--- src/rtl/cpu_ctrl_pkg.sv ---
// Shared types and constants for the cpu boot/run controller.
package cpu_ctrl_pkg;

    localparam int unsigned WORD_W     = 32;
    localparam int unsigned BYTE_SHIFT = 2;

    typedef enum logic [2:0] {
        IDLE,
        LOAD,
        SETTLE,
        RUN,
        DONE
    } state_t;

endpackage

--- src/rtl/pc_loop_detect.sv ---
// Flags a cpu that has presented the same pc for LOOP_DETECT consecutive run cycles.
module pc_loop_detect
    import cpu_ctrl_pkg::*;
#(
    parameter int unsigned LOOP_DETECT = 4
) (
    input  logic              clock,
    input  logic              reset,
    input  logic              clear,
    input  logic              enable,
    input  logic [WORD_W-1:0] pc,
    output logic              loop
);

    localparam int unsigned CNT_W = $clog2(LOOP_DETECT + 1);
    localparam logic [CNT_W-1:0] LOOP_MAX = CNT_W'(LOOP_DETECT);

    logic [WORD_W-1:0] last_pc;
    logic [CNT_W-1:0]  run_len;
    logic [CNT_W-1:0]  run_len_next;

    // run_len == 0 means no pc has been seen since the last clear
    always_comb begin
        run_len_next = CNT_W'(1);
        if (run_len != '0 && pc == last_pc) begin
            run_len_next = (run_len >= LOOP_MAX) ? run_len : run_len + CNT_W'(1);
        end
        loop = enable && (run_len_next >= LOOP_MAX);
    end

    always_ff @(posedge clock) begin
        if (!reset) begin
            last_pc <= '0;
            run_len <= '0;
        end else if (clear) begin
            run_len <= '0;
        end else if (enable) begin
            last_pc <= pc;
            run_len <= run_len_next;
        end
    end

endmodule

--- src/rtl/cpu_boot_ctrl.sv ---
// Boot and run sequencer: streams a program into imem while the cpu is held in reset,
// then releases the cpu and watches its pc for a halt address, a self-loop or budget expiry.
module cpu_boot_ctrl
    import cpu_ctrl_pkg::*;
#(
    parameter int unsigned IMEM_WORDS     = 64,
    parameter int unsigned SETTLE_CYCLES  = 2,
    parameter int unsigned MAX_RUN_CYCLES = 1024,
    parameter int unsigned LOOP_DETECT    = 4,
    localparam int unsigned IDX_W         = $clog2(IMEM_WORDS)
) (
    input  logic              clock,
    input  logic              reset,
    input  logic              start,
    input  logic              load_valid,
    output logic              load_ready,
    input  logic [WORD_W-1:0] load_addr,
    input  logic [WORD_W-1:0] load_data,
    input  logic              load_last,
    input  logic [WORD_W-1:0] halt_addr,
    output logic              imem_we,
    output logic [IDX_W-1:0]  imem_widx,
    output logic [WORD_W-1:0] imem_wdata,
    output logic              cpu_reset,
    input  logic [WORD_W-1:0] cpu_pc,
    output logic              busy,
    output logic              done,
    output logic              timeout,
    output logic              load_err,
    output logic [WORD_W-1:0] run_cycles
);

    localparam int unsigned SET_W = (SETTLE_CYCLES > 1) ? $clog2(SETTLE_CYCLES) : 1;
    // A zero setting still spends one cycle in SETTLE so the last imem write lands
    localparam logic [SET_W-1:0] SETTLE_LAST =
        (SETTLE_CYCLES > 1) ? SET_W'(SETTLE_CYCLES - 1) : '0;
    localparam logic [WORD_W-1:0] IMEM_LIMIT = WORD_W'(IMEM_WORDS);
    localparam logic [WORD_W-1:0] RUN_LIMIT  = WORD_W'(MAX_RUN_CYCLES);

    state_t            state;
    logic [SET_W-1:0]  settle_cnt;
    logic              handshake;
    logic              addr_ok;
    logic              pc_hit;
    logic              loop_hit;
    logic              budget_hit;
    logic              loop_clear;
    logic              run_en;
    logic [WORD_W-1:0] run_next;

    always_comb begin
        load_ready = (state == LOAD);
        handshake  = load_valid && load_ready;
        addr_ok    = (load_addr[BYTE_SHIFT-1:0] == '0) &&
                     ((load_addr >> BYTE_SHIFT) < IMEM_LIMIT);
        run_next   = (run_cycles == '1) ? run_cycles : run_cycles + WORD_W'(1);
        pc_hit     = (cpu_pc == halt_addr);
        budget_hit = (run_next >= RUN_LIMIT);
        loop_clear = (state == SETTLE) && (settle_cnt == SETTLE_LAST);
        run_en     = (state == RUN);
        cpu_reset  = (state != RUN);
        busy       = (state == LOAD) || (state == SETTLE) || (state == RUN);
        done       = (state == DONE);
    end

    pc_loop_detect #(
        .LOOP_DETECT(LOOP_DETECT)
    ) u_loop_detect (
        .clock (clock),
        .reset (reset),
        .clear (loop_clear),
        .enable(run_en),
        .pc    (cpu_pc),
        .loop  (loop_hit)
    );

    always_ff @(posedge clock) begin
        if (!reset) begin
            state      <= IDLE;
            settle_cnt <= '0;
            imem_we    <= 1'b0;
            imem_widx  <= '0;
            imem_wdata <= '0;
            timeout    <= 1'b0;
            load_err   <= 1'b0;
            run_cycles <= '0;
        end else begin
            imem_we <= 1'b0;
            unique case (state)
                IDLE, DONE: begin
                    if (start) begin
                        state      <= LOAD;
                        timeout    <= 1'b0;
                        load_err   <= 1'b0;
                        run_cycles <= '0;
                    end
                end
                LOAD: begin
                    if (handshake) begin
                        if (addr_ok) begin
                            imem_we    <= 1'b1;
                            imem_widx  <= load_addr[BYTE_SHIFT +: IDX_W];
                            imem_wdata <= load_data;
                        end else begin
                            load_err <= 1'b1;
                        end
                        if (load_last) begin
                            state      <= SETTLE;
                            settle_cnt <= '0;
                        end
                    end
                end
                SETTLE: begin
                    if (settle_cnt == SETTLE_LAST) begin
                        state <= RUN;
                    end else begin
                        settle_cnt <= settle_cnt + SET_W'(1);
                    end
                end
                RUN: begin
                    run_cycles <= run_next;
                    // halt and loop outrank the budget, so a coincident halt is not a timeout
                    if (pc_hit || loop_hit) begin
                        state <= DONE;
                    end else if (budget_hit) begin
                        state   <= DONE;
                        timeout <= 1'b1;
                    end
                end
                default: state <= IDLE;
            endcase
        end
    end

endmodule

--- config.mk ---
export PLATFORM = asap7
export DESIGN_NAME = cpu_boot_ctrl
export DESIGN_NICKNAME = d
export VERILOG_FILES = /design/src/rtl/cpu_ctrl_pkg.sv /design/src/rtl/pc_loop_detect.sv /design/src/rtl/cpu_boot_ctrl.sv
export SDC_FILE = /design/constraint.sdc
export NUM_CORES = 1
export LEC_CHECK = 0
export BUFFER_PORTS_ARGS = -buffer_cell BUFx4_ASAP7_75t_R
export CELL_PAD_IN_SITES_DETAIL_PLACEMENT = 1
export CELL_PAD_IN_SITES_GLOBAL_PLACEMENT = 2
export CORE_MARGIN = 0.5
export CORE_UTILIZATION = 34
export CORNER = WC
export CTS_BUF_LIST = BUFx4_ASAP7_75t_R BUFx8_ASAP7_75t_R
export DETAILED_ROUTE_END_ITERATION = 12
export PLACE_DENSITY_LB_ADDON = 0.1
export SLEW_MARGIN = 40
export SYNTH_ARGS = -nofsm -noshare
export SYNTH_HDL_FRONTEND = slang
export SYNTH_SLANG_ARGS = --single-unit
--- constraint.sdc ---
# times in ps, capacitances in fF
create_clock -name clock -period 756 [get_ports clock]
set_clock_uncertainty 15 [all_clocks]
set_input_delay 151.2 -clock clock [delete_from_list [all_inputs] [get_ports clock]]
set_output_delay 151.2 -clock clock [all_outputs]
set_load 1 [all_outputs]
==> impl_results.md, run 1 <==
- Outcome: complete, no violations
- Synthesis-to-layout area growth: 21.1%
- RSZ-0062 raised after global routing: false
- Post-CTS Setup Bufs: 0
- Reg-to-Reg Start: run_cycles[18]
- Crit path launch: run_cycles[18]
- DRT Pass-1 Iters: 4
- Layout Nets: 1035
- Synth top area cells: DFFHQNx1 (34%), OA211x2 (9.1%), BUFx2 (8.1%)
- Hpwl dp: 1820 µm
- Final hold vios: 0
- Critical path's slowest cell: DFFHQNx1
- Worst Path Arrival: 777 ps
- PD cells: 2980 nW/µm²
- HP Start: load_err
- Wl on M2: 1030 µm
- Synth Cell Area: 97.0 µm²
- Crit end category: flip-flop
- Flop-to-flop setup slack: 45 ps
- Critical path startpoint category: flip-flop
- CTS root buf: BUFx4
- TritonCTS buffer count: 9
- Rows: 62
- Syn nets: 906
- First-pass GRT wire length: 3690 µm
- Post-Route WL: 2370 µm
- Die Span Y: 17.9 µm
- Antenna Cells: 0
- Critical path, cell by cell: OR4x1, OR4x1, OR2x2, OR5x1, OAI21x1, AND5x1, AND5x2, OR3x1, OA211x2
- M4 Wirelength: 151 µm
- Max-slew headroom: 46.6%
- Mapped Avg Cell Area: 0.126 µm²
- Post-route cell area: 118 µm²
- Via count: 7258
- Clk Latency, worst-skew pair: 102 ps
- Wire length on M3: 1100 µm
- Worst Max-Slew Pin Slew: 171 ps
- Number of max-cap violations: 0
- FF/Latch Area: 32.7 µm²
- CP bufs+invs: 0
- Total gr overflow: 0
- Chip Width: 17.9 µm
- Crit-path most repeated cell: OR4x1
- Register area share after synthesis: 33.7%
- Vias in the first global route: 7232
- Post-CTS Resized: 0
- Routed Antenna Nets: 0
- Total negative setup slack: 0 ps
- CTS Sinks: 112
- VDD IR max: 0.883 mV
- Largest net degree at the start of global routing: 68
- Max FO, Critical Path: 6
- Combined area of the multi-input logic cells: 51.5 µm²
- Gr usage total: 8.92%
- Routed len/inst: 2.30 µm
- Minimum clock period: 711 ps
- Pins Over Slew Limit: 0
- Port buffer count: 209
- CTS tree: built
- Unique masters post-synth: 38
- Worst Path Required: 822 ps
- Fillers: 1774
- HP Class: reg2reg
- Initial DRC count: 154
- Final setup vio count: 0
- CP delay by family, top: simple AND/OR/NAND/NOR gates
- Yosys top cell area share: 33.7%
- Die Area: 320 µm²
- Core area: 282 µm²
- Leak Pwr: 1750 nW
- CTS max path bufs: 2
- Share of cells above drive strength 1: 52.0%
- Initial core utilization: 34.4%
- Tcrit/Tclk final: 94.0%
- CTS clk-pin slew, worst paths: 51 ps
- Mapped Cells: 773
- # DRC: 0
- Fmax: 1.41 GHz
- Vias/cell: 7.04
- Hold-fix buffers at CTS: 0
- H-tree depth: 3
- FF+latch count, synth: 112
- Placed instance area: 115 µm²
- Leading area contributor after synthesis: DFFHQNx1
- IO Count: 210
- Smallest hold slack: 63.3 ps
- Setup CP Type: reg2reg
- Slowest stage delay, CP: 114 ps
- Syn. warnings: 1
- Placer Congestion: 0.546
==> routing by layer <==
metal | part of all wire [%] | vias up | track usage [%]
M7 | 0 | - | 0
M6 | 0 | 2 | 0
M5 | 3.6 | 4 | 2.53
M4 | 6.4 | 118 | 2.14
M3 | 46 | 356 | 17.4
M2 | 44 | 3939 | 21.5
M1 | - | 2839 | -
==> path summary, 6_finish.rpt <==
path | endpoint | cells past startpoint
setup / recovery | state[0] | 9
hold / removal | load_err | 1
setup reg to reg | state[0] | 9
hold reg to reg | load_err | 1
==> synth_stat cells <==
| cell | count |
|---|---|
| XNOR2x2 | 42 |
| DFFHQNx1 | 112 |
| BUFx2 | 108 |
| OR3x1 | 22 |
| AOI22x1 | 1 |
| AOI21x1 | 5 |
| AND2x2 | 24 |
| AND5x1 | 2 |
| OA21x2 | 27 |
| AND4x2 | 2 |
| OR2x2 | 7 |
| OAI21x1 | 8 |
| BUFx4f | 1 |
| NOR3x1 | 4 |
| NAND2x1 | 48 |
| OR5x2 | 1 |
| AO22x1 | 4 |
| AND5x2 | 1 |
| AND4x1 | 7 |
| BUFx3 | 2 |
| NAND3x1 | 1 |
| INVx2 | 1 |
| OR4x1 | 23 |
| NOR2x1 | 18 |
| OR5x1 | 14 |
| INVx1 | 84 |
| BUFx6f | 6 |
| OR4x2 | 4 |
| OA211x2 | 76 |
| AO32x1 | 4 |
| AOI211x1 | 3 |
| AO31x2 | 1 |
| AND3x1 | 20 |
| AO21x1 | 46 |
| XOR2x2 | 32 |
| OAI22x1 | 10 |
| OR3x2 | 1 |
| BUFx5 | 1 |
==> cell usage in the layout, fill, tap and decap left out, types with 5 or more instances in the layout <==
cell	instances
AND2x2	24
AND3x1	20
AND4x1	7
AO21x1	46
AOI21x1	5
BUFx2	17
BUFx4	218
DFFHQNx1	112
INVx1	83
NAND2x1	48
NOR2x1	18
OA211x2	76
OA21x2	27
OAI21x1	8
OAI22x1	10
OR2x2	7
OR3x1	22
OR4x1	23
OR5x1	14
XNOR2x2	42
XOR2x2	32
==> area by class of cell <==
cell class,count,area share (%)
clock buffers,9,0.782
clock inverters,7,0.583
well taps,124,3.08
inverters,85,3.21
flip-flops and latches,112,27.8
repair buffers,236,20.7
multi-input cells,458,43.8
==> per-stage QoR <==
step	util (%)	setup slack [ps]	cells	power (W)
2_1_floorplan	-	50.2	773	0.000261
3_3_place_gp	40.6	62.1	1008	0.000279
4_1_cts	41.5	49.1	1029	0.000353
5_1_grt	41.7	32.1	1031	0.000363
3_5_place_dp	40.9	56.5	1013	0.000284
6_report	41.7	45.1	1031	0.000350
==> where the power goes <==
part / total (W) / leakage (nW) / internal [W] / switching, W
registers: 0.000168 / 284 / 0.000158 / 0.00000930
clock network: 0.0000722 / 26.5 / 0.0000216 / 0.0000505
logic: 0.000110 / 1440 / 0.0000639 / 0.0000448
total: 0.000350 / 1750 / 0.000244 / 0.000105
==> kinds of logic (layout without fill, tap and decap cells) <==
| logic type | count (synthesis) | in the layout | synth area share [%] |
|---|---|---|---|
| buffers and inverters | 203 | 337 | 13.3 |
| DFF | 112 | 112 | 33.7 |
| and+or+nand+nor | 199 | 199 | 19.7 |
| AOI/OAI and AO/OA | 185 | 185 | 21.1 |
| xor gates and xnor gates | 74 | 74 | 12.2 |
==> flip-flops by register name, indices dropped and copies added, names as in the netlist <==
signal                 cells
imem_we                    1
u_loop_detect.run_len      3
state                      3
load_err                   1
timeout                    1
run_cycles                32
settle_cnt                 1
u_loop_detect.last_pc     32
imem_wdata                32
imem_widx                  6
Note: power is estimated with default switching activity, not from simulation.
==> run 2: changes to the inputs <==
- CORE_UTILIZATION: 34 -> 37
- HOLD_SLACK_MARGIN: unset -> 8.0
- clock period: 756 -> 840 ps (I/O delays scaled with it)
==> run 2 against run 1 <==
  * Critical path depth stayed put
  * Clock power is 0.7% lower
  * Sequential power is 10% lower
==> impl_results.md, run 2 (synthesis results as in run 1) <==
- Worst Path Required: 906 ps (+84 ps)
- Combined area of the multi-input logic cells: 51.5 µm² (unchanged)
- HP Class: reg2reg
- Pins Over Slew Limit: 0 (unchanged)
- Most common cell after layout, fill and taps aside: BUFx4
- Fmax: 1.38 GHz (-2.0%)
- RSZ-0062 raised after global routing: false
- First-pass GRT wire length: 3620 µm (-1.8%)
- TritonCTS buffer count: 9 (unchanged)
- Die Span Y: 17.2 µm (-3.9%)
- Core area: 257 µm² (-8.8%)
- Post-CTS Resized: 0 (unchanged)
- Synthesis-to-layout area growth: 20.1%
- Leak Pwr: 1720 nW (-1.9%)
- Biggest regs: imem_wdata (32), run_cycles (32), u_loop_detect.last_pc (32)
- Hold-fix buffers at CTS: 0 (unchanged)
- Final instance count without filler cells: 1008 (-2.2%)
- Chip Width: 17.2 µm (-3.9%)
- Placer Congestion: 0.554 (+1.5%)
- Share of cells above drive strength 1: 51.1% (-0.92 points)
- Routed len/inst: 2.28 µm (-0.61%)
- Crit end category: flip-flop
- Worst Path Arrival: 791 ps (+15 ps)
- Max-slew headroom: 51.7% (+5.1 points)
- Critical path startpoint category: flip-flop
- Minimum clock period: 725 ps (+14.5 ps)
- Critical path's slowest cell: DFFHQNx1
- Slowest stage delay, CP: 127 ps (+13 ps)
- Max FO, Critical Path: 10 (+4)
- Die Area: 296 µm² (-7.7%)
- Largest net degree at the start of global routing: 66 (-2.9%)
- Final hold vios: 0 (unchanged)
- Total gr overflow: 0 (unchanged)
- DRT Pass-1 Iters: 4 (unchanged)
- Layout Nets: 1018 (-1.6%)
- IO Count: 210 (unchanged)
- CP delay by family, top: simple AND/OR/NAND/NOR gates
- # DRC: 0 (unchanged)
- Hpwl dp: 1730 µm (-5.0%)
- Crit-path most repeated cell: OR3x1
- Final setup vio count: 0 (unchanged)
- Commonest non-fill, non-tap cells in the layout: BUFx4 (218), DFFHQNx1 (112), INVx1 (83), OA211x2 (76), NAND2x1 (48)
- Post-CTS Setup Bufs: 0 (unchanged)
- Number of max-cap violations: 0 (unchanged)
- CP bufs+invs: 0 (unchanged)
- Routed Antenna Nets: 0 (unchanged)
- CTS tree: built
- Antenna Cells: 0 (unchanged)
- Outcome: complete, no violations
- Placed cells: 990 (-2.3%)
- Rows: 59 (-4.8%)
- Critical path, cell by cell: OR4x2, OR3x1, OR3x1, AND4x1, XNOR2x2, AND4x1, AND5x2, OR3x1, OA211x2
- VDD IR max: 1.04 mV (+18%)
- CTS root buf: BUFx4
- CTS clk-pin slew, worst paths: 56 ps (+5 ps)
- Tcrit/Tclk final: 86.4% (-7.7 points)
- Via count: 7164 (-1.3%)
- Total negative setup slack: 0 ps (unchanged)
- CTS max path bufs: 2 (unchanged)
- Worst Max-Slew Pin Slew: 155 ps (-16.5 ps)
- PD cells: 2750 nW/µm² (-7.8%)
- Vias/cell: 7.11 (+0.96%)
- Gr usage total: 9.35% (+0.43 points)
- Initial DRC count: 145 (-5.8%)
- Clk Latency, worst-skew pair: 105 ps (+2 ps)
- Vias in the first global route: 7088 (-2.0%)
- Initial core utilization: 37.7% (+3.3 points)
- CTS Sinks: 112 (unchanged)
- H-tree depth: 3 (unchanged)
- Fillers: 1628 (-8.2%)
- Port buffer count: 209 (unchanged)
- Post-Route WL: 2300 µm (-2.8%)
- Setup CP Type: reg2reg
- FF/Latch Area: 32.7 µm² (unchanged)
## run 2: cell type report
| class | count | share of cell area, % |
|---|---|---|
| clock buffers | 9 | 0.788 |
| clock inverters | 7 | 1.39 |
| flip-flops and latches | 112 | 28.0 |
| well taps | 118 | 2.95 |
| repair buffers | 219 | 19.4 |
| multi-input cells | 458 | 44.2 |
| inverters | 85 | 3.24 |
## run 2: report_power, final
group	switching, W	total, W	leakage, nW	internal (W)
Clock	0.0000500	0.0000717	32.2	0.0000217
Sequential	0.00000836	0.000151	284	0.000142
Combinational	0.0000397	0.0000977	1410	0.0000566
## run 2: final timing paths
kind / from / end / slack [ps] / cells after the start
setup / recovery: run_cycles[20] / state[1] / 115 / 9
hold / removal: load_err / load_err / 63 / 1
setup reg to reg: run_cycles[20] / state[1] / 115 / 9
hold reg to reg: load_err / load_err / 63 / 1
## run 2: routing by layer
| metal | vias up | wire, µm | GRT usage, % |
|---|---|---|---|
| M7 | - | 0 | 0 |
| M6 | 0 | 0 | 0 |
| M5 | 0 | 84 | 2.65 |
| M4 | 101 | 166 | 2.86 |
| M3 | 363 | 1050 | 17.7 |
| M2 | 3895 | 1000 | 22.6 |
| M1 | 2805 | - | - |
## run 2: metrics by stage
step                      util, %  hold WS, ps  power [W]  setup slack (ps)  cell area (µm²)
final                        45.3         62.7   0.000320               115              117
after CTS                    45.1         63.9   0.000321               116              116
after global placement       44.0         63.6   0.000251               131              113
after detailed placement     44.1         64.3   0.000253               127              113
after floorplan                 -         61.3   0.000235               134             97.0
after global routing         45.3         67.9   0.000331              94.4              117
==> run 3: changes to the inputs <==
- ABC_AREA: unset -> 1
- CORE_MARGIN: 0.5 -> 1
- GPL_ROUTABILITY_DRIVEN: unset -> 0
==> run 3 against run 2 <==
  * Synthesized cell count rose by 9.3%
  * Maximum frequency rose by 8.0%
  * Sequential power hardly changed
  * Combinational power grew 6%
  * Setup slack gained 54 ps
  * Power about the same
  * Utilization fell by 0.12 points
  * Count of clock-buffer cells in the layout stayed put
  * Non-clock buffer count is 2 lower
  * Area after synthesis is 6.6% higher
==> impl_results.md, run 3 <==
- Outcome: complete, no violations
- Crit-path most repeated cell: NAND2x1
- Synth Cell Area: 103 µm² (+6.6%)
- Vias in the first global route: 7218 (+1.8%)
- Unique masters post-synth: 34 (-11%)
- Pins Over Slew Limit: 0 (unchanged)
- Crit end category: flip-flop
- Synthesis-to-layout area growth: 20.1% (about the same)
- TritonCTS buffer count: 9 (unchanged)
- Core area: 275 µm² (+6.8%)
- Tcrit/Tclk final: 80.0% (-6.4 points)
- CP bufs+invs: 1 (+1)
- Crit path launch: run_cycles[20]
- First-pass GRT wire length: 3780 µm (+4.3%)
- Final setup vio count: 0 (unchanged)
- Critical path, cell by cell: NOR2x1, NAND2x1, NOR2x1, NAND2x1, NOR2x2, INVx1, NAND2x1, NAND2x1, NAND2x1, NOR3x1, NAND2x2, NOR2x1, AOI21x1, NAND2x1, AND2x2
- Register area share after synthesis: 31.6% (-2.1 points)
- Async SR Flop Fraction: 0% (unchanged)
- Initial DRC count: 133 (-8.3%)
- Fmax: 1.49 GHz (+8.0%)
- Layout Nets: 1128 (+11%)
- Max Used Layer: M5
- Rows: 61 (+3.4%)
- Cell with the most instances after synthesis: DFFHQNx1
- Final WS setup: 168 ps (+53.6 ps)
- Worst Path Required: 906 ps (about the same)
- Share of cells above drive strength 1: 44.4% (-6.7 points)
- Slowest stage delay, CP: 114 ps (-13 ps)
- Leading area contributor after synthesis: DFFHQNx1
- Worst Path Arrival: 738 ps (-53 ps)
- HP Class: reg2reg
- Combined area of the multi-input logic cells: 59.1 µm² (+15%)
- CTS max path bufs: 2 (unchanged)
- Initial core utilization: 37.7% (-0.078 points)
- CTS tree: built
- PD cells: 2580 nW/µm² (-6.1%)
- Total negative setup slack: 0 ps (unchanged)
- Antenna Cells: 0 (unchanged)
- Mapped Cells: 845 (+9.3%)
- Worst Max-Slew Pin Slew: 178 ps (+23.6 ps)
- Chip Width: 18.7 µm (+8.9%)
- Hpwl dp: 1940 µm (+12%)
- FF/Latch Area: 32.7 µm² (unchanged)
- Critical path's slowest cell: DFFHQNx1
- CTS Sinks: 112 (unchanged)
- FF+latch count, synth: 112 (unchanged)
- VDD IR max: 1.11 mV (+7.0%)
- Critical path startpoint category: flip-flop
- Routed Antenna Nets: 0 (unchanged)
- DRT Pass-1 Iters: 4 (unchanged)
- Largest net degree at the start of global routing: 78 (+18%)
- Fillers: 1837 (+13%)
- Biggest regs: imem_wdata (32), run_cycles (32), u_loop_detect.last_pc (32)
- Post-Route WL: 2470 µm (+7.1%)
- Commonest non-fill, non-tap cells in the layout: BUFx4 (218), DFFHQNx1 (112), INVx1 (108), NAND2x1 (104), NOR2x1 (63)
- Reg-to-Reg Start: run_cycles[20]
- RSZ-0062 raised after global routing: false
- Smallest hold slack: 64.7 ps (+2.02 ps)
- Wire length on M3: 1020 µm (-2.9%)
- HP Start: load_err
- Gr usage total: 8.54% (-0.81 points)
- Synth Flop Type: DFFHQNx1
- CTS root buf: BUFx4
- Post-CTS Setup Bufs: 0 (unchanged)
- Die Area: 351 µm² (+19%)
- Routed len/inst: 2.20 µm (-3.7%)
- Setup CP Type: reg2reg
- Most common cell after layout, fill and taps aside: BUFx4
- Leak Pwr: 1800 nW (+4.6%)
- Die Span Y: 18.7 µm (+8.9%)
- Post-route cell area: 124 µm² (+6.6%)
- Post-CTS Resized: 0 (unchanged)
- Clk Latency, worst-skew pair: 102 ps (-2 ps)
- H-tree depth: 3 (unchanged)
- Setup WS pre-CTS: 178 ps (+51.1 ps)
- Max FO, Critical Path: 13 (+3)
- Syn. warnings: 1 (unchanged)
- Wl on M2: 1160 µm (+15%)
- Total gr overflow: 0 (unchanged)
- Util after Layout: 45.2% (-0.12 points)
- IO Count: 210 (unchanged)
- Final hold vios: 0 (unchanged)
- Vias/cell: 6.57 (-7.6%)
- Minimum clock period: 672 ps (-53.6 ps)
- Placed instance area: 123 µm² (+8.1%)
- Port buffer count: 209 (unchanged)
- Via count: 7360 (+2.7%)
- # DRC: 0 (unchanged)
- Max-slew headroom: 44.4% (-7.4 points)
- CTS clk-pin slew, worst paths: 53 ps (-3 ps)
- CP delay by family, top: simple AND/OR/NAND/NOR gates
- Yosys top cell area share: 31.6% (-2.1 points)
- Number of max-cap violations: 0 (unchanged)
- Hold-fix buffers at CTS: 0 (unchanged)
- Synth top area cells: DFFHQNx1 (32%), NAND2x1 (8.8%), XOR2x2 (5.9%)
- M4 Wirelength: 195 µm (+17%)
- Syn nets: 978 (+7.9%)
- Mapped Avg Cell Area: 0.122 µm² (-2.5%)
- Post-synth top cells: DFFHQNx1 (112), INVx1 (110), NAND2x1 (104), NOR2x1 (63), AOI21x1 (48)
## run 3: changes by cell type in the layout (fill, tap and decap cells not counted), sizes merged, moves of 18 or more
cell,previous run,this run
AOI21,5,48
NOR2,18,73
OA211,76,45
NAND2,48,108
AO21,46,24
INV,88,119
OR4,27,9
## run 3: area by class of cell
class	instances	area share, %
Inverter	114	4.12
Sequential cell	112	26.3
Timing Repair Buffer	217	17.8
Clock buffer	9	0.739
Multi-Input combinational cell	541	47.6
Clock inverter	6	0.610
Tap cell	122	2.86
## run 3: worst paths after layout
path | end | slack (ps) | cells after the start
worst max-delay path | state[1] | 168 | 15
worst min-delay path | load_err | 65 | 1
worst max register to register | state[1] | 168 | 15
worst min register to register | load_err | 65 | 1
## run 3: power by group
group	leakage, nW	internal (W)	switching [W]
logic	1490	0.0000549	0.0000472
clock network	23.6	0.0000185	0.0000441
registers	284	0.000144	0.00000999
## run 3: stage by stage
step,instances,power [W]
floorplan,845,0.000235
global placement,1103,0.000262
detailed placement,1106,0.000265
CTS,1121,0.000324
global route,1121,0.000333
finish,1121,0.000321
## run 3: per-layer routing
metal	track usage, %	vias up
M1	-	2994
M2	22.1	3945
M3	15.1	323
M4	2.30	98
M5	2.69	0
M6	0	0
M7	0	-
## run 3: logic make-up (layout without fill, tap and decap cells)
kind of cell              after synthesis  after routing  synth area share (%)
buffers and inverters                 192            346                  11.3
and+or+nand+nor                       285            285                  26.6
xor gates and xnor gates               65             65                  10.1
AOI/OAI and AO/OA                     191            191                  20.4
DFF                                   112            112                  31.6
